This design was run with modified .lib files in place of the original ASAP7 PDK's. Gate delays, capacitances and power were changed (see the excerpt below), so these are not the results of the original ASAP7. The PDK's .lef, .gds and wire RC files are unchanged.

File: src/rtl/power_seq_ctrl_pkg.sv
// Shared types for the PMIC rail sequencer: FSM states, fault codes, rail-index helpers.
package power_seq_ctrl_pkg;

    localparam int unsigned IDX_W = 3;

    typedef enum logic [2:0] {
        ST_IDLE    = 3'd0,
        ST_UP_WAIT = 3'd1,
        ST_PG_WAIT = 3'd2,
        ST_ON      = 3'd3,
        ST_DN_WAIT = 3'd4,
        ST_FAULT   = 3'd5
    } state_e;

    typedef enum logic [1:0] {
        FLT_NONE    = 2'b00,
        FLT_TIMEOUT = 2'b01,
        FLT_PGLOST  = 2'b10
    } fault_e;

    // Index of the lowest set bit; 0 when nothing is set.
    function automatic logic [IDX_W-1:0] lowest_set(input logic [7:0] v);
        logic [IDX_W-1:0] r;
        r = '0;
        for (int i = 7; i >= 0; i--) begin
            if (v[i]) r = IDX_W'(i);
        end
        return r;
    endfunction

endpackage

File: src/rtl/power_seq_ctrl_seq_delay_timer.sv
// Shared delay/timeout up-counter with synchronous clear and count enable.
module seq_delay_timer #(
    parameter int unsigned CNT_W = 8
) (
    input  logic             clk,
    input  logic             reset,
    input  logic             clr,
    input  logic             en,
    output logic [CNT_W-1:0] count
);

    always_ff @(posedge clk or negedge reset) begin
        if (!reset) begin
            count <= '0;
        end else if (clr) begin
            count <= '0;
        end else if (en) begin
            count <= count + CNT_W'(1);
        end
    end

endmodule

File: src/rtl/power_seq_ctrl.sv
// PMIC power sequencer: ordered rail enable with per-rail delay and pgood check,
// reverse-order power-down, and latched fault reporting.
module power_seq_ctrl
    import power_seq_ctrl_pkg::*;
#(
    parameter int unsigned NUM_RAILS  = 4,
    parameter int unsigned CNT_W      = 8,
    parameter int unsigned PG_TIMEOUT = 200
) (
    input  logic                       clk,
    input  logic                       reset,
    input  logic                       start,
    input  logic                       stop,
    input  logic                       fault_clr,
    input  logic [NUM_RAILS*CNT_W-1:0] delay_cfg,
    input  logic [NUM_RAILS-1:0]       pgood,
    output logic [NUM_RAILS-1:0]       rail_en,
    output logic                       busy,
    output logic                       up,
    output logic                       fault,
    output logic [1:0]                 fault_code,
    output logic [2:0]                 fault_rail
);

    localparam logic [IDX_W-1:0] LAST_IDX = IDX_W'(NUM_RAILS - 1);

    state_e                 state, state_nxt;
    logic [IDX_W-1:0]       idx, idx_nxt;
    logic [NUM_RAILS-1:0]   rail_en_nxt;
    fault_e                 code_nxt;
    logic [2:0]             frail_nxt;
    logic [CNT_W-1:0]       cnt;
    logic [CNT_W-1:0]       delay_sel_c;
    logic [NUM_RAILS-1:0]   sel_mask_c;
    logic [NUM_RAILS-1:0]   lost_c;
    logic                   dly_hit_c, tmo_hit_c, pg_sel_c, lost_any_c;
    logic                   go_fault_c, cnt_clr_c, cnt_en_c;

    seq_delay_timer #(.CNT_W(CNT_W)) u_timer (
        .clk   (clk),
        .reset (reset),
        .clr   (cnt_clr_c),
        .en    (cnt_en_c),
        .count (cnt)
    );

    // Per-rail selection and pgood-loss detection for the current index.
    always_comb begin
        sel_mask_c  = NUM_RAILS'(1) << idx;
        delay_sel_c = CNT_W'(delay_cfg >> (idx * CNT_W));
        dly_hit_c   = (cnt == delay_sel_c);
        tmo_hit_c   = (cnt == CNT_W'(PG_TIMEOUT));
        pg_sel_c    = |(pgood & sel_mask_c);
        lost_c      = rail_en & ~pgood;
        if (state == ST_PG_WAIT) lost_c = lost_c & ~sel_mask_c;
        lost_any_c  = (state inside {ST_UP_WAIT, ST_PG_WAIT, ST_ON}) && (|lost_c);
    end

    always_comb begin
        state_nxt   = state;
        idx_nxt     = idx;
        rail_en_nxt = rail_en;
        code_nxt    = fault_e'(fault_code);
        frail_nxt   = fault_rail;
        go_fault_c  = 1'b0;
        cnt_en_c    = 1'b0;

        if (lost_any_c) begin
            go_fault_c = 1'b1;
            code_nxt   = FLT_PGLOST;
            frail_nxt  = lowest_set(8'(lost_c));
        end else begin
            case (state)
                ST_IDLE: begin
                    if (start && !stop) begin
                        state_nxt = ST_UP_WAIT;
                        idx_nxt   = '0;
                    end
                end
                ST_UP_WAIT: begin
                    // Abort before this rail is enabled: unwind from the previous one.
                    if (stop) begin
                        if (idx == '0) begin
                            state_nxt = ST_IDLE;
                        end else begin
                            state_nxt = ST_DN_WAIT;
                            idx_nxt   = idx - IDX_W'(1);
                        end
                    end else if (dly_hit_c) begin
                        rail_en_nxt = rail_en | sel_mask_c;
                        state_nxt   = ST_PG_WAIT;
                    end else begin
                        cnt_en_c = 1'b1;
                    end
                end
                ST_PG_WAIT: begin
                    if (stop) begin
                        state_nxt = ST_DN_WAIT;
                    end else if (pg_sel_c) begin
                        if (idx == LAST_IDX) begin
                            state_nxt = ST_ON;
                        end else begin
                            state_nxt = ST_UP_WAIT;
                            idx_nxt   = idx + IDX_W'(1);
                        end
                    end else if (tmo_hit_c) begin
                        go_fault_c = 1'b1;
                        code_nxt   = FLT_TIMEOUT;
                        frail_nxt  = idx;
                    end else begin
                        cnt_en_c = 1'b1;
                    end
                end
                ST_ON: begin
                    if (stop) begin
                        state_nxt = ST_DN_WAIT;
                        idx_nxt   = LAST_IDX;
                    end
                end
                ST_DN_WAIT: begin
                    if (dly_hit_c) begin
                        rail_en_nxt = rail_en & ~sel_mask_c;
                        if (idx == '0) state_nxt = ST_IDLE;
                        else           idx_nxt   = idx - IDX_W'(1);
                    end else begin
                        cnt_en_c = 1'b1;
                    end
                end
                ST_FAULT: begin
                    if (fault_clr) begin
                        state_nxt = ST_IDLE;
                        code_nxt  = FLT_NONE;
                        frail_nxt = '0;
                    end
                end
                default: state_nxt = ST_IDLE;
            endcase
        end

        if (go_fault_c) begin
            state_nxt   = ST_FAULT;
            rail_en_nxt = '0;
        end
        // Every state change or rail step restarts the shared timer.
        cnt_clr_c = (state_nxt != state) || (idx_nxt != idx);
    end

    always_ff @(posedge clk or negedge reset) begin
        if (!reset) begin
            state      <= ST_IDLE;
            idx        <= '0;
            rail_en    <= '0;
            busy       <= 1'b0;
            up         <= 1'b0;
            fault      <= 1'b0;
            fault_code <= '0;
            fault_rail <= '0;
        end else begin
            state      <= state_nxt;
            idx        <= idx_nxt;
            rail_en    <= rail_en_nxt;
            busy       <= (state_nxt inside {ST_UP_WAIT, ST_PG_WAIT, ST_DN_WAIT});
            up         <= (state_nxt == ST_ON);
            fault      <= (state_nxt == ST_FAULT);
            fault_code <= code_nxt;
            fault_rail <= frail_nxt;
        end
    end

endmodule
File: config.mk
export PLATFORM = asap7
export DESIGN_NAME = power_seq_ctrl
export DESIGN_NICKNAME = d
export VERILOG_FILES = /design/src/rtl/power_seq_ctrl_pkg.sv /design/src/rtl/power_seq_ctrl_seq_delay_timer.sv /design/src/rtl/power_seq_ctrl.sv
export SDC_FILE = /design/constraint.sdc
export NUM_CORES = 1
export LEC_CHECK = 0
export ABC_AREA = 0
export BUFFER_PORTS_ARGS = -buffer_cell BUFx4_ASAP7_75t_R
export CAP_MARGIN = 20
export CELL_PAD_IN_SITES_DETAIL_PLACEMENT = 1
export CELL_PAD_IN_SITES_GLOBAL_PLACEMENT = 2
export CORE_MARGIN = 1.5
export CORE_UTILIZATION = 39
export CORNER = TC
export DETAILED_ROUTE_END_ITERATION = 8
export GPL_TIMING_DRIVEN = 0
export PLACE_DENSITY = 0.83
export SYNTH_ARGS = -nofsm -noshare
export SYNTH_HDL_FRONTEND = slang
export SYNTH_SLANG_ARGS = --single-unit
export TC_NLDM_LIB_FILES = /design/modified/asap7sc7p5t_AO_RVT_TT_nldm_211120.lib /design/modified/asap7sc7p5t_INVBUF_RVT_TT_nldm_220122.lib /design/modified/asap7sc7p5t_OA_RVT_TT_nldm_211120.lib /design/modified/asap7sc7p5t_SIMPLE_RVT_TT_nldm_211120.lib /design/modified/asap7sc7p5t_SEQ_RVT_TT_nldm_220123.lib
File: constraint.sdc
# times in ps, capacitances in fF
create_clock -name clk -period 1525 [get_ports clk]
set_input_delay 76.25 -clock clk [delete_from_list [all_inputs] [get_ports clk]]
set_output_delay 76.25 -clock clk [all_outputs]
set_load 5 [all_outputs]
File: asap7_excerpts/config.mk
# From asap7/config.mk (excerpt)
# A value set with ?= is a default, which the design's own settings replace.
export DONT_USE_CELLS          = *x1p*_ASAP7* *xp*_ASAP7*
export DONT_USE_CELLS          += SDF* ICG*
export MIN_ROUTING_LAYER       ?= M2
export MIN_CLK_ROUTING_LAYER   ?= M4
export MAX_ROUTING_LAYER       ?= M7
File: asap7_excerpts/tech.lef
# From asap7/lef/asap7_tech_1x_201209.lef (excerpt)
LAYER M2
  TYPE ROUTING ;
  DIRECTION HORIZONTAL ;
  WIDTH 0.018 ;
  PITCH 0.045 0.036 ;
END M2
LAYER M3
  TYPE ROUTING ;
  DIRECTION VERTICAL ;
  PITCH 0.036 ;
  WIDTH 0.018 ;
END M3
LAYER M4
  TYPE ROUTING ;
  DIRECTION HORIZONTAL ;
  PITCH 0.048 ;
  WIDTH 0.024 ;
END M4
LAYER M5
  TYPE ROUTING ;
  DIRECTION VERTICAL ;
  PITCH 0.048 ;
  WIDTH 0.024 ;
END M5
LAYER M6
  TYPE ROUTING ;
  DIRECTION HORIZONTAL ;
  PITCH 0.064 ;
  WIDTH 0.032 ;
END M6
LAYER M7
  TYPE ROUTING ;
  DIRECTION VERTICAL ;
  PITCH 0.064 ;
  WIDTH 0.032 ;
  TYPE ROUTING ;
  DIRECTION VERTICAL ;
END M7
# From asap7/lef/asap7sc7p5t_28_R_1x_220121a.lef (excerpt)
SITE asap7sc7p5t
  CLASS CORE ;
  SIZE 0.054 BY 0.270 ;
END asap7sc7p5t
File: asap7_excerpts/setRC.tcl
# From asap7/setRC.tcl (excerpt)
# Resistance in kohm and capacitance in fF, per um of wire. Final timing uses extracted values instead.
set_layer_rc -layer M2 -resistance 4.62311E-02 -capacitance 1.84542E-01
set_layer_rc -layer M3 -resistance 3.63251E-02 -capacitance 1.53955E-01
set_layer_rc -layer M4 -resistance 2.03083E-02 -capacitance 1.89434E-01
set_layer_rc -layer M5 -resistance 1.93005E-02 -capacitance 1.71593E-01
set_layer_rc -layer M6 -resistance 1.18619E-02 -capacitance 1.76146E-01
set_layer_rc -layer M7 -resistance 1.25311E-02 -capacitance 1.47030E-01
set_wire_rc -signal -resistance 3.23151E-02 -capacitance 1.73323E-01
set_wire_rc -clock -resistance 5.13971E-02 -capacitance 1.44549E-01
File: asap7_excerpts/modified/cells.lib
/* Modified .lib (not the original ASAP7 values) */
/* Excerpt of the modified library that the flow read. It holds, for a selection of cell families,
   the type with the most total area after synthesis of the first run. It also covers part of the
   worst setup path after layout of the first run. Some of that path's arcs have their delay table,
   with only the index points near the path's slews and loads. Where several tables fit an arc's
   edges, the slowest sets its delay; tables that set no delay on this path are left out. Further
   tables are examples, with their first few index points only. All files have the units and
   conditions of the first. Other cells, attributes and tables are omitted. */
/* /design/modified/asap7sc7p5t_AO_RVT_TT_nldm_211120.lib (modified) */
library (asap7sc7p5t_AO_RVT_TT_nldm_211120) {
  delay_model : table_lookup;
  capacitive_load_unit (1,ff);
  leakage_power_unit : "1pW";
  time_unit : "1ps";
  voltage_unit : "1V";
  input_threshold_pct_fall : 50;
  input_threshold_pct_rise : 50;
  nom_voltage : 0.7;
  output_threshold_pct_fall : 50;
  output_threshold_pct_rise : 50;
  slew_lower_threshold_pct_fall : 10;
  slew_lower_threshold_pct_rise : 10;
  slew_upper_threshold_pct_fall : 90;
  slew_upper_threshold_pct_rise : 90;
  lu_table_template (delay_template_7x7_x1) {
    variable_1 : input_net_transition;
    variable_2 : total_output_net_capacitance;
  }
  power_lut_template (power_template_7x7_x1) {
    variable_1 : input_transition_time;
    variable_2 : total_output_net_capacitance;
  }
  cell (AO21x1_ASAP7_75t_R) {
    area : 0.08748;
    leakage_power () {
      value : 110.413;
    }
    pin (Y) {
      direction : output;
      function : "(A1 * A2) + (B)";
      internal_power () {
        related_pin : "B";
        when : "(!A1 * !A2)";
        rise_power (power_template_7x7_x1) {
          index_1 ("5, 10, 20");
          index_2 ("0.72, 1.44");
          values ( \
            "0.0879326, 0.0914596", \
            "0.0843134, 0.0876412", \
            "0.0807673, 0.0835719" \
          );
        }
      }
    }
    pin (A1) {
      direction : input;
      capacitance : 0.683911;
      rise_capacitance : 0.683911;
      fall_capacitance : 0.673399;
    }
    pin (A2) {
      direction : input;
      capacitance : 0.701125;
      rise_capacitance : 0.701125;
      fall_capacitance : 0.70062;
    }
    pin (B) {
      direction : input;
      capacitance : 0.702007;
      rise_capacitance : 0.694347;
      fall_capacitance : 0.702007;
    }
  }
  cell (AO22x1_ASAP7_75t_R) {
    area : 0.13122;
    pin (Y) {
      direction : output;
      function : "(A1 * A2) + (B1 * B2)";
      timing () {
        related_pin : "B2";
        timing_sense : positive_unate;
        timing_type : combinational;
        when : "(!A1 * A2 * B1)";
        cell_fall (delay_template_7x7_x1) {
          index_1 ("20, 40, 80");
          index_2 ("2.88, 5.76");
          values ( \
            "37.7225, 47.7475", \
            "43.7601, 53.8117", \
            "52.916, 63.1903" \
          );
        }
      }
    }
    pin (A1) {
      direction : input;
      capacitance : 0.459142;
      rise_capacitance : 0.459142;
      fall_capacitance : 0.458465;
    }
    pin (A2) {
      direction : input;
      capacitance : 0.502548;
      rise_capacitance : 0.497239;
      fall_capacitance : 0.502548;
    }
    pin (B1) {
      direction : input;
      capacitance : 0.488226;
      rise_capacitance : 0.488226;
      fall_capacitance : 0.481654;
    }
    pin (B2) {
      direction : input;
      capacitance : 0.520834;
      rise_capacitance : 0.520834;
      fall_capacitance : 0.520584;
    }
  }
}
/* /design/modified/asap7sc7p5t_INVBUF_RVT_TT_nldm_220122.lib (modified) */
library (asap7sc7p5t_INVBUF_RVT_TT_nldm_211120) {
  lu_table_template (delay_template_7x7_x1) {
    variable_1 : input_net_transition;
    variable_2 : total_output_net_capacitance;
  }
  cell (BUFx2_ASAP7_75t_R) {
    area : 0.0729;
    leakage_power () {
      value : 182.811;
    }
    pin (Y) {
      direction : output;
      function : "A";
    }
    pin (A) {
      direction : input;
      capacitance : 0.448794;
      rise_capacitance : 0.448794;
      fall_capacitance : 0.448753;
    }
  }
  cell (BUFx3_ASAP7_75t_R) {
    area : 0.08748;
    pin (Y) {
      direction : output;
      function : "A";
      timing () {
        related_pin : "A";
        timing_sense : positive_unate;
        timing_type : combinational;
        cell_fall (delay_template_7x7_x1) {
          index_1 ("10, 20, 40");
          index_2 ("5.76, 11.52, 23.04");
          values ( \
            "26.0263, 33.1659, 46.7522", \
            "29.9309, 36.8894, 50.4631", \
            "36.8272, 43.9934, 57.4391" \
          );
        }
      }
    }
    pin (A) {
      direction : input;
      capacitance : 0.528856;
      rise_capacitance : 0.528856;
      fall_capacitance : 0.528835;
    }
  }
  cell (INVx1_ASAP7_75t_R) {
    area : 0.04374;
    leakage_power () {
      value : 43.485;
    }
    pin (Y) {
      direction : output;
      function : "!A";
      timing () {
        related_pin : "A";
        timing_sense : negative_unate;
        timing_type : combinational;
        cell_rise (delay_template_7x7_x1) {
          index_1 ("40, 80");
          index_2 ("2.88, 5.76");
          values ( \
            "35.8598, 50.7516", \
            "49.2007, 68.9859" \
          );
        }
      }
    }
    pin (A) {
      direction : input;
      capacitance : 0.731515;
      rise_capacitance : 0.731515;
      fall_capacitance : 0.731183;
    }
  }
}
/* /design/modified/asap7sc7p5t_OA_RVT_TT_nldm_211120.lib (modified) */
library (asap7sc7p5t_OA_RVT_TT_nldm_211120) {
  lu_table_template (delay_template_7x7_x1) {
    variable_1 : input_net_transition;
    variable_2 : total_output_net_capacitance;
  }
  power_lut_template (power_template_7x7_x1) {
    variable_1 : input_transition_time;
    variable_2 : total_output_net_capacitance;
  }
  cell (OA211x2_ASAP7_75t_R) {
    area : 0.11664;
    leakage_power () {
      value : 212.318;
    }
    pin (Y) {
      direction : output;
      function : "(A1 * B * C) + (A2 * B * C)";
      timing () {
        related_pin : "A2";
        timing_sense : positive_unate;
        timing_type : combinational;
        cell_fall (delay_template_7x7_x1) {
          index_1 ("20, 40, 80");
          index_2 ("1.44, 2.88, 5.76");
          values ( \
            "42.9522, 47.6972, 55.3211", \
            "50.9448, 55.631, 63.2581", \
            "63.9529, 68.8793, 76.7192" \
          );
        }
      }
      internal_power () {
        related_pin : "C";
        when : "(!A1 * A2 * B)";
        rise_power (power_template_7x7_x1) {
          index_1 ("5, 10");
          index_2 ("1.44, 2.88");
          values ( \
            "0.1861, 0.192213", \
            "0.184151, 0.190401" \
          );
        }
      }
    }
    pin (A1) {
      direction : input;
      capacitance : 0.600353;
      rise_capacitance : 0.594241;
      fall_capacitance : 0.600353;
    }
    pin (A2) {
      direction : input;
      capacitance : 0.635797;
      rise_capacitance : 0.635481;
      fall_capacitance : 0.635797;
    }
    pin (B) {
      direction : input;
      capacitance : 0.484389;
      rise_capacitance : 0.484389;
      fall_capacitance : 0.476685;
    }
    pin (C) {
      direction : input;
      capacitance : 0.497478;
      rise_capacitance : 0.497478;
      fall_capacitance : 0.486903;
    }
  }
}
/* /design/modified/asap7sc7p5t_SIMPLE_RVT_TT_nldm_211120.lib (modified) */
library (asap7sc7p5t_SIMPLE_RVT_TT_nldm_211120) {
  lu_table_template (delay_template_7x7_x1) {
    variable_1 : input_net_transition;
    variable_2 : total_output_net_capacitance;
  }
  cell (AND2x2_ASAP7_75t_R) {
    area : 0.08748;
    leakage_power () {
      value : 173.752;
    }
    pin (Y) {
      direction : output;
      function : "(A * B)";
    }
    pin (A) {
      direction : input;
      capacitance : 0.589658;
      rise_capacitance : 0.589658;
      fall_capacitance : 0.573526;
    }
    pin (B) {
      direction : input;
      capacitance : 0.642113;
      rise_capacitance : 0.64175;
      fall_capacitance : 0.642113;
    }
  }
  cell (AND3x1_ASAP7_75t_R) {
    area : 0.08748;
    pin (Y) {
      direction : output;
      function : "(A * B * C)";
      timing () {
        related_pin : "A";
        timing_sense : positive_unate;
        timing_type : combinational;
        cell_rise (delay_template_7x7_x1) {
          index_1 ("40, 80");
          index_2 ("1.44, 2.88, 5.76");
          values ( \
            "34.4216, 40.8953, 52.6146", \
            "40.9523, 47.4791, 59.4317" \
          );
        }
      }
    }
    pin (A) {
      direction : input;
      capacitance : 0.719501;
      rise_capacitance : 0.718704;
      fall_capacitance : 0.719501;
    }
    pin (B) {
      direction : input;
      capacitance : 0.674678;
      rise_capacitance : 0.674678;
      fall_capacitance : 0.660143;
    }
    pin (C) {
      direction : input;
      capacitance : 0.673794;
      rise_capacitance : 0.673794;
      fall_capacitance : 0.657918;
    }
  }
  cell (NAND2x1_ASAP7_75t_R) {
    area : 0.08748;
    leakage_power () {
      value : 131.379;
    }
    pin (Y) {
      direction : output;
      function : "(!A) + (!B)";
      timing () {
        related_pin : "A";
        timing_sense : negative_unate;
        timing_type : combinational;
        cell_rise (delay_template_7x7_x1) {
          index_1 ("5, 10");
          index_2 ("0.72, 1.44, 2.88");
          values ( \
            "9.13185, 11.7403, 16.8281", \
            "10.6414, 13.3355, 18.4063" \
          );
        }
      }
    }
    pin (A) {
      direction : input;
      capacitance : 0.960478;
      rise_capacitance : 0.960478;
      fall_capacitance : 0.925352;
    }
    pin (B) {
      direction : input;
      capacitance : 0.960621;
      rise_capacitance : 0.959178;
      fall_capacitance : 0.960621;
    }
  }
  cell (NOR2x1_ASAP7_75t_R) {
    area : 0.08748;
    leakage_power () {
      value : 139.507;
    }
    pin (Y) {
      direction : output;
      function : "(!A * !B)";
      timing () {
        related_pin : "A";
        timing_sense : negative_unate;
        timing_type : combinational;
        cell_rise (delay_template_7x7_x1) {
          index_1 ("5, 10");
          index_2 ("0.72, 1.44");
          values ( \
            "11.1104, 14.469", \
            "12.9104, 16.2955" \
          );
        }
      }
    }
    pin (A) {
      direction : input;
      capacitance : 1.07146;
      rise_capacitance : 1.03121;
      fall_capacitance : 1.07146;
    }
    pin (B) {
      direction : input;
      capacitance : 1.08838;
      rise_capacitance : 1.08838;
      fall_capacitance : 1.08574;
    }
  }
  cell (OR3x1_ASAP7_75t_R) {
    area : 0.08748;
    leakage_power () {
      value : 103.726;
    }
    pin (Y) {
      direction : output;
      function : "(A) + (B) + (C)";
    }
    pin (A) {
      direction : input;
      capacitance : 0.739386;
      rise_capacitance : 0.739386;
      fall_capacitance : 0.736765;
    }
    pin (B) {
      direction : input;
      capacitance : 0.691328;
      rise_capacitance : 0.677179;
      fall_capacitance : 0.691328;
    }
    pin (C) {
      direction : input;
      capacitance : 0.691685;
      rise_capacitance : 0.676216;
      fall_capacitance : 0.691685;
    }
  }
  cell (OR5x1_ASAP7_75t_R) {
    area : 0.11664;
    pin (Y) {
      direction : output;
      function : "(A) + (B) + (C) + (D) + (E)";
      timing () {
        related_pin : "B";
        timing_sense : positive_unate;
        timing_type : combinational;
        cell_fall (delay_template_7x7_x1) {
          index_1 ("20, 40, 80");
          index_2 ("0.72, 1.44");
          values ( \
            "53.8995, 59.5386", \
            "59.3418, 64.9025", \
            "68.9255, 74.7277" \
          );
        }
      }
    }
    pin (A) {
      direction : input;
      capacitance : 0.645826;
      rise_capacitance : 0.645826;
      fall_capacitance : 0.644121;
    }
    pin (B) {
      direction : input;
      capacitance : 0.587084;
      rise_capacitance : 0.572695;
      fall_capacitance : 0.587084;
    }
    pin (C) {
      direction : input;
      capacitance : 0.585008;
      rise_capacitance : 0.570206;
      fall_capacitance : 0.585008;
    }
    pin (D) {
      direction : input;
      capacitance : 0.585795;
      rise_capacitance : 0.571301;
      fall_capacitance : 0.585795;
    }
    pin (E) {
      direction : input;
      capacitance : 0.63243;
      rise_capacitance : 0.616886;
      fall_capacitance : 0.63243;
    }
  }
  cell (TIEHIx1_ASAP7_75t_R) {
    area : 0.04374;
    leakage_power () {
      value : 1.27141;
    }
    pin (H) {
      direction : output;
      function : "1";
    }
  }
  cell (XNOR2x2_ASAP7_75t_R) {
    area : 0.16038;
    leakage_power () {
      value : 293.306;
    }
    pin (Y) {
      direction : output;
      function : "(A * B) + (!A * !B)";
      timing () {
        related_pin : "A";
        timing_sense : positive_unate;
        timing_type : combinational;
        when : "B";
        cell_rise (delay_template_7x7_x1) {
          index_1 ("5, 10");
          index_2 ("1.44, 2.88");
          values ( \
            "28.1536, 32.9049", \
            "29.638, 34.3887" \
          );
        }
      }
    }
    pin (A) {
      direction : input;
      capacitance : 0.953202;
      rise_capacitance : 0.949025;
      fall_capacitance : 0.953202;
    }
    pin (B) {
      direction : input;
      capacitance : 0.921541;
      rise_capacitance : 0.921541;
      fall_capacitance : 0.819055;
    }
  }
}
/* /design/modified/asap7sc7p5t_SEQ_RVT_TT_nldm_220123.lib (modified) */
library (asap7sc7p5t_SEQ_RVT_TT_nldm_220123) {
  lu_table_template (delay_template_7x7) {
    variable_1 : input_net_transition;
    variable_2 : total_output_net_capacitance;
  }
  power_lut_template (passive_power_template_7x1) {
    variable_1 : input_transition_time;
  }
  cell (DFFASRHQNx1_ASAP7_75t_R) {
    area : 0.37908;
    leakage_power () {
      value : 357.808;
    }
    pin (QN) {
      direction : output;
      function : "IQN";
      timing () {
        related_pin : "CLK";
        timing_sense : non_unate;
        timing_type : rising_edge;
        cell_fall (delay_template_7x7) {
          index_1 ("40, 80");
          index_2 ("1.44, 2.88");
          values ( \
            "70.2595, 79.5334", \
            "78.6421, 87.9186" \
          );
        }
      }
    }
    pin (CLK) {
      direction : input;
      capacitance : 0.495302;
      rise_capacitance : 0.495302;
      fall_capacitance : 0.493373;
      internal_power () {
        when : "(!D * !RESETN * !SETN * !QN)";
        rise_power (passive_power_template_7x1) {
          index_1 ("5, 10, 20");
          values ( \
            "0.216281, 0.213927, 0.209975" \
          );
        }
      }
    }
    pin (D) {
      direction : input;
      capacitance : 0.600997;
      rise_capacitance : 0.600997;
      fall_capacitance : 0.597868;
    }
    pin (RESETN) {
      direction : input;
      capacitance : 0.791575;
      rise_capacitance : 0.791575;
      fall_capacitance : 0.788937;
    }
    pin (SETN) {
      direction : input;
      capacitance : 1.15501;
      rise_capacitance : 1.15265;
      fall_capacitance : 1.15501;
    }
    ff (IQN,IQNN) {
      clear : "!SETN";
      clocked_on : "CLK";
      next_state : "!D";
      preset : "!RESETN";
    }
  }
}
# results with the modified .lib
Use of the excerpt's cells after synthesis of the first run
Cells by type
  DFFASRHQNx1: count 26, area 9.856 um2
  AO21x1: count 33, area 2.887 um2
  OA211x2: count 24, area 2.799 um2
  NAND2x1: count 25, area 2.187 um2
  INVx1: count 45, area 1.968 um2
  AND2x2: count 20, area 1.750 um2
  OR3x1: count 17, area 1.487 um2
  BUFx2: count 20, area 1.458 um2
  NOR2x1: count 13, area 1.137 um2
  AND3x1: count 11, area 0.962 um2
  OR5x1: count 4, area 0.467 um2
  AO22x1: count 3, area 0.394 um2
  BUFx3: count 3, area 0.262 um2
  XNOR2x2: count 1, area 0.160 um2
  TIEHIx1: count 1, area 0.044 um2
  types not in the excerpt (24): count 102, area 13.399 um2
  total: count 348, area 41.218 um2

Worst setup path after layout of the first run, arc by arc
Loads are pin plus wire capacitance. Wire resistance can move a delay away from a plain table lookup.
Launch
  path type: reg2reg
  launch clock arrival: 57.4 ps
Arc by arc
  DFFASRHQNx1: timing arc CLK -> QN, edges rise -> fall, input wire delay 0.0 ps, input transition 53.5 ps, fanout 1, output load 2.27 fF, arc delay 78.3 ps
  BUFx12f: timing arc A -> Y, edges fall -> fall, input wire delay 0.3 ps, input transition 35.2 ps, fanout 9, output load 11.34 fF, arc delay 29.6 ps
  BUFx3: timing arc A -> Y, edges fall -> fall, input wire delay 1.0 ps, input transition 15.2 ps, fanout 10, output load 11.14 fF, arc delay 33.3 ps
  OR5x1: timing arc B -> Y, edges fall -> fall, input wire delay 2.1 ps, input transition 34.8 ps, fanout 2, output load 1.35 fF, arc delay 62.8 ps
  AO22x1: timing arc B2 -> Y, edges fall -> fall, input wire delay 0.1 ps, input transition 26.1 ps, fanout 3, output load 3.13 fF, arc delay 40.0 ps
  OA211x2: timing arc A2 -> Y, edges fall -> fall, input wire delay 0.8 ps, input transition 28.6 ps, fanout 4, output load 3.59 fF, arc delay 52.8 ps
  BUFx2: timing arc A -> Y, edges fall -> fall, input wire delay 0.1 ps, input transition 27.9 ps, fanout 10, output load 10.85 fF, arc delay 45.5 ps
  INVx1: timing arc A -> Y, edges fall -> rise, input wire delay 1.6 ps, input transition 47.0 ps, fanout 4, output load 4.52 fF, arc delay 46.9 ps
  AND3x1: timing arc A -> Y, edges rise -> rise, input wire delay 0.3 ps, input transition 63.4 ps, fanout 1, output load 1.48 fF, arc delay 38.4 ps
  AOI21x1: timing arc B -> Y, edges rise -> fall, input wire delay 0.1 ps, input transition 20.1 ps, fanout 3, output load 2.65 fF, arc delay 16.7 ps
  BUFx3: timing arc A -> Y, edges fall -> fall, input wire delay 0.4 ps, input transition 29.1 ps, fanout 10, output load 10.70 fF, arc delay 38.1 ps
  OAI21x1: timing arc A1 -> Y, edges fall -> rise, input wire delay 2.1 ps, input transition 33.6 ps, fanout 1, output load 0.76 fF, arc delay 21.9 ps
  OA211x2: timing arc B -> Y, edges rise -> rise, input wire delay 0.1 ps, input transition 24.4 ps, fanout 1, output load 0.80 fF, arc delay 35.7 ps
At the end point
  data arrival time: 606.6 ps
  data required time: 1566.2 ps
  setup slack: 959.6 ps

# results with the modified .lib
==> impl_results.md, run 1 <==
* Gr ovfl total at 0
* Internal power at 0.0564 mW
* Pwr Density at 2230 nW/um^2
* Clock Latency Late Sink at ~58 ps
* Arrival @ worst endpoint at 607 ps
* Count leader, synth: INVx1
* Fin crit period at 565 ps
* Via/cell ratio at 7.26
* Psw at about 0.056 mW
* Cell family with most CP delay: buffers and inverters
* I/O pin total at 53
* Die W at 13.3 um
* Worst-Margin Slew at ~91 ps
* Yosys warnings at 1
* Sequential power share at around a fifth
* Fill count at 761
* CP max FO at 10
* Status: complete, no violations
* Post-Syn Area per Cell at 0.118 um^2
* CP Cell Sequence: BUFx12f -> BUFx3 -> OR5x1 -> AO22x1 -> OA211x2 -> BUFx2 -> INVx1 -> AND3x1 -> AOI21x1 -> BUFx3 -> OAI21x1 -> OA211x2
* Clock slew at reported path FFs at 53 ps
* Total GRT Usage at around 7.6%
* Die area at approximately 180 um^2
* Clk pwr share at 12.9%
* Crit-path slowest cell: DFFASRHQNx1
* Final setup vio count at 0
* Max_slew headroom at 71.7%
* Detail Route Antenna Nets at 0
* Number of global-route vias before repair at 3512
* Top_reg_cell synth: DFFASRHQNx1
* Layout cell share with drive strength beyond 1 at 38.2%
* Site Rows at 37
* Fmax at roughly 1.8 GHz
* CTS-repair resized insts at 0
* Die height at around 13 um
* CORE AREA at 102 um^2
* Via Count at between 3000 and 4000
* Reg2reg setup slack at 960 ps
* Setup Crit Path Kind: reg2reg
* RePlAce Congestion at ~0.56
* Unique masters post-synth at 39
* HP Class: in2async
* Worst path required time at 1566 ps
* Yosys top cell area share at 23.9%
* Clock buffer depth at 2
* Hold-fix buffers, CTS at 0
* Post-CTS setup buffers at 0
* DRC viols at 0
* Num CTS Buffers at 3
* Routed WL at 1130 um
* Final hold slack at 19.4 ps
* Synth area leader: DFFASRHQNx1
* CTS H-tree depth at 1
* Pre-Repair DR Iteration Count at 4
* Clock net sink count at 26
* Unrepaired setup endpoints after global routing: false
* Clock root buffer: BUFx2
* Initial DRC Count at 85
* Lkg Pwr at 54.4 nW
* Synth top cells by count: INVx1 (45), AO21x1 (33), DFFASRHQNx1 (26)
* Port bufs at 52
* Comb power frac at a little under 70%
* Largest net degree at the start of global routing at 27
* Crit path capture type: flop
* Syn Inst Count at 348
* Peak supply drop at 1.26 mV
* Ys async rst share at 100%
* Initial Utilization at 40.2%
* First-pass GRT wire length at around 1800 um
* Synth Cell Area at 41.2 um^2
* Area growth syn-to-layout at 22.4%
* Setup TNS at 0 ps
* Final HPWL DP at just over 900 um
* Final worst path period share at 37.1%
* Startpoint class of the critical path: flop
* Max-slew violations at 0
* Yosys reg bits at 26
* Synth top area cells: DFFASRHQNx1 (24%), AO21x1 (7.0%), OA211x2 (6.8%)
* Crit path buf inv count at 5
* Final #Nets at 471
* Sequential fraction of the synthesis area at about a quarter
* Final Hold Vio Count at 0
* Worst Setup SP: idx[1]
* Largest incremental delay on the critical path at between 70 and 80 ps
* TritonCTS clock tree: done
* Max cap viols at 0
* Drt wl/cell at 2.24 um
* Antenna diodes at 0
* Sw Ratio at 49.8%
* Worst r2r src: idx[1]
* Clock skew at about 6.9 ps
-- sequential cells by signal, indices dropped and copies added, names as in the netlist --
register       flops
state              3
up                 1
rail_en            4
idx                3
fault_code         2
fault_rail         3
u_timer.count      8
fault              1
busy               1
-- layout by cell type, fill, tap and decap left out, drive strengths merged, types with 5 or more instances in the layout --
| cell | n |
|---|---|
| AO211 | 8 |
| OAI21 | 23 |
| AO32 | 6 |
| AO21 | 34 |
| BUF | 85 |
| AND4 | 5 |
| OR2 | 11 |
| TIEHI | 26 |
| AOI21 | 5 |
| AND2 | 20 |
| NOR2 | 13 |
| OA21 | 6 |
| OR3 | 17 |
| AND3 | 11 |
| NAND2 | 25 |
| OR4 | 7 |
| OA211 | 24 |
| DFFASRHQN | 26 |
| INV | 47 |
-- metrics by stage --
step	area [um^2]	instances	util, %	total power, mW	setup slack [ps]
after floorplan	42.3	373	-	0.0820	1026
after global placement	49.8	499	48.6	0.0980	979
after detailed placement	49.8	499	48.6	0.0984	974
after CTS	50.4	503	49.2	0.113	964
after global routing	50.4	503	49.2	0.117	945
final	50.4	503	49.2	0.112	960
-- layer usage --
layer | wire length, um | track usage [%] | up-vias | share of wire, %
M7 | 0 | 0 | - | 0
M6 | 0 | 0 | 0 | 0
M5 | 41 | 1.91 | 0 | 3.6
M4 | 76 | 1.82 | 41 | 6.7
M3 | 568 | 16.2 | 184 | 50
M2 | 442 | 16.9 | 2055 | 39
M1 | - | - | 1373 | -
-- layout make-up --
cell class              instances  area [um^2]  area share (%)
well taps                      74         2.16            4.28
repair buffers                 52         5.31            10.5
multi-input cells             245         26.4            52.3
inverters                      47         2.13            4.22
flip-flops and latches         26         9.86            19.5
clock buffers                   4        0.656            1.30
tie cells                      26         1.14            2.25
plain buffers                  29         2.83            5.61
-- final timing paths --
path,end,depth (start not counted)
min in group clk,fault_code[0],1
min reg2reg,fault_code[0],1
max in group asynchronous,rail_en[0],1
min,idx[0],1
max reg2reg,u_timer.count[4],12
max,u_timer.count[4],12
-- power by group through the flow --
stage	clock, mW	combinational [mW]	sequential [mW]
finish	0.0145	0.0765	0.0214
global route	0.0154	0.0801	0.0218
CTS	0.0148	0.0766	0.0215
detailed placement	0	0.0764	0.0220
global placement	0	0.0761	0.0219
floorplan	0	0.0604	0.0215
-- cell families after synthesis --
| logic type | share of synthesized area, % |
|---|---|
| AOI/OAI and AO/OA | 36.2 |
| and+or+nand+nor | 27.0 |
| buffers and inverters | 12.0 |
| DFF | 23.9 |
| xor gates and xnor gates | 0.778 |
| other | 0.106 |
No activity file was read; power rests on OpenSTA's default activity.
==> inputs of run 2 (changes only) <==
--- a/config.mk
+++ b/config.mk
@@ -11,11 +11,11 @@
 export CELL_PAD_IN_SITES_DETAIL_PLACEMENT = 1
 export CELL_PAD_IN_SITES_GLOBAL_PLACEMENT = 2
 export CORE_MARGIN = 1.5
-export CORE_UTILIZATION = 39
+export CORE_UTILIZATION = 36
 export CORNER = TC
 export DETAILED_ROUTE_END_ITERATION = 8
 export GPL_TIMING_DRIVEN = 0
-export PLACE_DENSITY = 0.83
+export PLACE_DENSITY = 0.78
 export SYNTH_ARGS = -nofsm -noshare
 export SYNTH_HDL_FRONTEND = slang
 export SYNTH_SLANG_ARGS = --single-unit
==> constraint.sdc (replaced) <==
# times in ps, capacitances in fF
create_clock -name clk -period 545 [get_ports clk]
set_input_delay 27.25 -clock clk [delete_from_list [all_inputs] [get_ports clk]]
set_output_delay 27.25 -clock clk [all_outputs]
set_load 5 [all_outputs]
# results with the modified .lib
==> run 2 against run 1 <==
Against the previous run: critical endpoint is now u_timer.count[3]; design area up 1.1%; sequential power increased to 2.8 times the previous value; first-iteration DRC count rose by 7.1%; critical path type unchanged; sequential share of layout area down 0.21 points; non-clock buffer count up 3.
==> impl_results.md, run 2 (same netlist as run 1, synthesis figures left out) <==
* Clock Latency Late Sink at 62 ps
* Clock slew at reported path FFs at approximately 36 ps
* Max cap viols at 0
* Drt wl/cell at 2.26 um
* Gr ovfl total at 0
* Final non-filler cell total at 510
* Port bufs at 52
* Detail Route Antenna Nets at 0
* Clock skew at 4.70 ps
* Setup Crit Path Kind: reg2reg
* I/O pin total at 53
* Placed Instances at between 500 and 600
* Crit path capture type: flop
* Lkg Pwr at 55.3 nW
* Peak supply drop at 3.39 mV
* R2r endpoint: u_timer.count[3]
* Fmax at 1.87 GHz
* Max-slew violations at 0
* Commonest non-fill, non-tap cell in the layout: BUFx4
* Worst-Margin Slew at 135 ps
* Most frequent cells in the layout: BUFx4 (55), INVx1 (44), AO21x1 (33)
* Largest register FFs at 8
* Clock root buffer: BUFx4
* Worst path required time at around 600 ps
* Die height at 13.7 um
* Reg2reg setup slack at 9 ps
* CORE AREA at 112 um^2
* Fill count at 799
* Setup TNS at 0 ps
* Via/cell ratio at 7.14
* Reg with most FFs: u_timer.count
* Wire length on M2 at 477 um
* DRC viols at 0
* RePlAce Congestion at 0.576
* Site Rows at 39
* Largest regs: u_timer.count (8), rail_en (4)
* Final worst path period share at 98.3%
* Startpoint class of the critical path: flop
* Max_slew headroom at 57.9%
* Via Count at 3643
* Final Hold Vio Count at 0
* Final HPWL DP at just over 900 um
* Pre-Repair DR Iteration Count at 4
* Final setup vio count at 0
* Routed WL at approximately 1200 um
* CTS H-tree depth at 1
* Area growth syn-to-layout at 23.7%
* Number of global-route vias before repair at 3497
* Die area at about 190 um^2
* Unrepaired setup endpoints after global routing: false
* Initial Utilization at 36.8%
* Layout cell share with drive strength beyond 1 at 39.4%
* TritonCTS clock tree: done
* Initial DRC Count at 91
* HP Class: in2async
* Status: complete, no violations
* First-pass GRT wire length at 1800 um
* R2R depth at 11
* Num CTS Buffers at 3
* Antenna diodes at 0
* Die W at 13.7 um
* Clock net sink count at 26
* Clock buffer depth at 2
* Pwr Density at 6380 nW/um^2
* Final #Nets at ~470
* M3 wire len at 562 um
* Total GRT Usage at 7.25%
* Arrival @ worst endpoint at 595 ps
* Fin crit period at ~540 ps
* Worst r2r src: idx[1]
* Largest net degree at the start of global routing at 27
* Wire length on M4 at 70 um
* CP max FO at 10
-- run 2: cell types whose count changed in the layout (fill, tap and decap cells not counted), sizes merged --
cell / previous run / this run
BUF: 85 / 88
-- run 2: critical path, stage by stage, from the launching register on --
cell,delay (ps)
DFFASRHQNx1,71
BUFx12f,26
BUFx12f,24
NAND3x2,18
OR3x1,45
AO33x2,51
OA211x2,49
OR3x1,40
OA211x2,47
OA211x2,39
OA211x2,56
OA211x2,55
-- run 2: power breakdown --
group	internal (mW)	switching, mW	total, mW
clock network	0.0254	0.0205	0.0460
logic	0.0891	0.129	0.219
registers	0.0504	0.0100	0.0604
total	0.165	0.160	0.325
-- run 2: layout make-up --
cell class,count,area [um^2],area share [%]
inverters,47,2.14,4.20
clock buffers,4,0.744,1.46
multi-input cells,245,26.4,51.9
plain buffers,29,2.84,5.58
tie cells,26,1.14,2.23
flip-flops and latches,26,9.86,19.3
repair buffers,55,5.54,10.9
well taps,78,2.27,4.46
-- run 2: worst max path at each step --
stage	start	end	slack (ps)	cells after the start
CTS	idx[1]	u_timer.count[0]	5	10
global route	idx[1]	u_timer.count[4]	0.2	11
detailed placement	idx[1]	u_timer.count[5]	-2	12
global placement	idx[0]	u_timer.count[5]	-2	12
finish	idx[1]	u_timer.count[3]	9	11
floorplan	idx[1]	u_timer.count[4]	46	12
-- run 2: timing repair --
action / in CTS / in global routing
endpoints found under the setup margin: 4 / 7
setup buffers: 0 / 1
hold buffers: 2 / 0
pin swaps: 0 / 6
resized for setup: 1 / 3
endpoints found under the hold margin: 26 / 0
-- run 2: stage by stage --
| stage | area (um^2) | setup slack [ps] | power, mW | utilization (%) | hold slack (ps) |
|---|---|---|---|---|---|
| floorplan | 42.3 | 45.9 | 0.229 | - | 5.66 |
| global placement | 49.9 | -1.53 | 0.276 | 44.5 | 45.0 |
| detailed placement | 49.9 | -2.45 | 0.276 | 44.5 | 45.7 |
| CTS | 50.8 | 5.30 | 0.323 | 45.3 | 23.5 |
| global route | 51.0 | 0.176 | 0.339 | 45.5 | 22.7 |
| finish | 51.0 | 9.42 | 0.325 | 45.5 | 20.2 |
-- run 2: routing by layer --
metal,up-vias,GRT usage (%),share of wire [%]
M3,176,14.9,49
M4,50,1.40,6.1
M7,-,0,0
M1,1379,-,-
M6,0,0,0
M2,2038,16.7,41
M5,0,1.97,3.7
==> inputs of run 3 (changes only) <==
--- a/config.mk
+++ b/config.mk
@@ -10,6 +10,7 @@
 export CAP_MARGIN = 20
 export CELL_PAD_IN_SITES_DETAIL_PLACEMENT = 1
 export CELL_PAD_IN_SITES_GLOBAL_PLACEMENT = 2
+export CORE_ASPECT_RATIO = 0.7
 export CORE_MARGIN = 1.5
 export CORE_UTILIZATION = 36
 export CORNER = TC
# results with the modified .lib
==> run 3 against run 2 <==
Against the previous run: critical path depth unchanged; sequential share of layout area is 0.14 points higher; first-iteration DRC count up 63%; fmax down 0.75%; cell count is 2.5% lower; hold slack better by 2.8 ps; clock power is essentially flat; setup slack lost 4.1 ps; critical endpoint is now u_timer.count[6]; largest power group unchanged.
==> impl_results.md, run 3 (same netlist as run 1, synthesis figures left out) <==
* Post-placement cell area at 49.5 um^2
* Site Rows at 32
* Wire length on M2 at 535 um
* Die W at 15.8 um
* Clock net sink count at 26
* Routed WL at 1180 um
* Max_slew headroom at 57.9%
* Status: complete, no violations
* Multi-input combinational cell area at ~26 um^2
* CTS H-tree depth at 1
* Num CTS Buffers at 3
* CORE AREA at 110 um^2
* Clock Latency Late Sink at 62 ps
* Max cap viols at 0
* Detail Route Antenna Nets at 0
* Unrepaired setup endpoints after global routing: false
* Fin crit period at 540 ps
* Final setup vio count at 0
* Clk pwr share at roughly 14%
* Largest regs: u_timer.count (8), rail_en (4)
* Port bufs at 52
* Fmax at 1.85 GHz
* R2R depth at 11
* Setup Crit Path Kind: reg2reg
* Clock root buffer: BUFx4
* Die height at 12.0 um
* Clock skew at 5.35 ps
* Routing usage on M4 at 2.24%
* Antenna diodes at 0
* Layout cell share with drive strength beyond 1 at 39.3%
* Via/cell ratio at 7.36
* M2 Use GR at 19.4%
* Area growth syn-to-layout at 22.7%
* Crit path capture type: flop
* Setup WS post-layout at 5.36 ps
* Pre-CTS setup slack at -0.757 ps
* I/O pin total at 53
* RePlAce Congestion at 0.563
* Drt wl/cell at 2.37 um
* Initial Utilization at 37.4%
* Arrival @ worst endpoint at 597 ps
* Clock slew at reported path FFs at 35 ps
* Largest register FFs at 8
* Final #Nets at 475
* Reg2reg setup slack at between 5 and 6 ps
* M3 wire len at 506 um
* Commonest non-fill, non-tap cell in the layout: BUFx4
* Pre-Repair DR Iteration Count at 4
* Max-slew violations at 0
* DRC viols at 0
* Peak supply drop at 1.38 mV
* Via Count at 3660
* Final worst path period share at between 90% and 100%
* Clock buffer depth at 2
* Worst r2r src: idx[1]
* Reg with most FFs: u_timer.count
* Largest net degree at the start of global routing at 27
* Lkg Pwr at 55.4 nW
* Internal power at 0.165 mW
* CP max FO at 10
* Number of global-route vias before repair at 3455
* HP Class: in2async
* Final HPWL DP at 963 um
* GRT Max-Usage Layer: M2
* Sequential power share at between 10% and 20%
* Most frequent cells in the layout: BUFx4 (55), INVx1 (44), AO21x1 (33)
* Die area at 189 um^2
* Psw at 0.161 mW
* GR Layer Usage M3 at 13.7%
* Final hold slack at 23.0 ps
* Startpoint class of the critical path: flop
* Wire length on M4 at 86 um
* Pwr Density at 6450 nW/um^2
* Sw Ratio at 49.4%
* Worst-Margin Slew at about 130 ps
* TritonCTS clock tree: done
* Final Hold Vio Count at 0
* Pwr Total at ~0.33 mW
* Total GRT Usage at around 7.6%
* Comb power frac at approximately 67%
* R2r endpoint: u_timer.count[6]
* Worst path required time at between 600 and 700 ps
* Final core occ at between 40% and 50%
* Storage cell area at 9.86 um^2
* Gr ovfl total at 0
* Fill count at between 700 and 800
* Initial DRC Count at 148
* Final instance area at 50.6 um^2
* First-pass GRT wire length at approximately 1800 um
[run 3: final cells by class]
cell class              instances  area share [%]
tie cells                      26            2.25
flip-flops and latches         26            19.5
repair buffers                 56            11.1
well taps                      64            3.69
clock buffers                   4            1.47
inverters                      47            4.24
multi-input cells             245            52.1
plain buffers                  29            5.62
[run 3: power groups by stage]
stage / Combinational (mW) / Sequential [mW] / Clock [mW]
after floorplan: 0.169 / 0.0603 / 0
after global placement: 0.214 / 0.0619 / 0
after detailed placement: 0.215 / 0.0621 / 0
after CTS: 0.216 / 0.0608 / 0.0466
after global routing: 0.229 / 0.0616 / 0.0484
final: 0.219 / 0.0607 / 0.0461
[run 3: how the worst max path moves through the flow]
stage          depth (start not counted)                to  slack (ps)  startpoint
2_1_floorplan                         12  u_timer.count[4]          46      idx[1]
3_3_place_gp                          12  u_timer.count[5]           1      idx[1]
3_5_place_dp                          12  u_timer.count[5]        -0.8      idx[1]
4_1_cts                               10  u_timer.count[3]           2      idx[1]
5_1_grt                               11  u_timer.count[6]         0.5      idx[1]
6_report                              11  u_timer.count[6]           5      idx[1]
[run 3: metrics by stage]
stage | cells | setup TNS (ps)
after floorplan | 373 | 0
after detailed placement | 489 | -0.966
after global routing | 497 | 0
after CTS | 495 | 0
after global placement | 489 | 0
final | 497 | 0
[run 3: timing repair]
| item | in CTS | in global routing |
|---|---|---|
| endpoints found under the setup margin | 5 | 7 |
| resized for setup | 1 | 2 |
| hold endpoints to repair | 26 | 0 |
| setup buffers | 0 | 2 |
| hold buffers | 2 | 0 |
| pin swaps | 1 | 3 |
[run 3: worst max-delay path: stages (launching register included)]
cell         delay [ps]
DFFASRHQNx1          71
BUFx12f              27
BUFx12f              23
NAND3x2              19
OR3x1                46
AO33x2               52
OA211x2              49
OR3x1                40
OA211x2              46
OA211x2              38
OA211x2              59
OA211x2              56
[run 3: layer usage]
metal	up-vias	share of wire [%]
M7	-	0
M6	0	0
M5	0	4.1
M4	47	7.3
M3	191	43
M2	2040	45
M1	1382	-
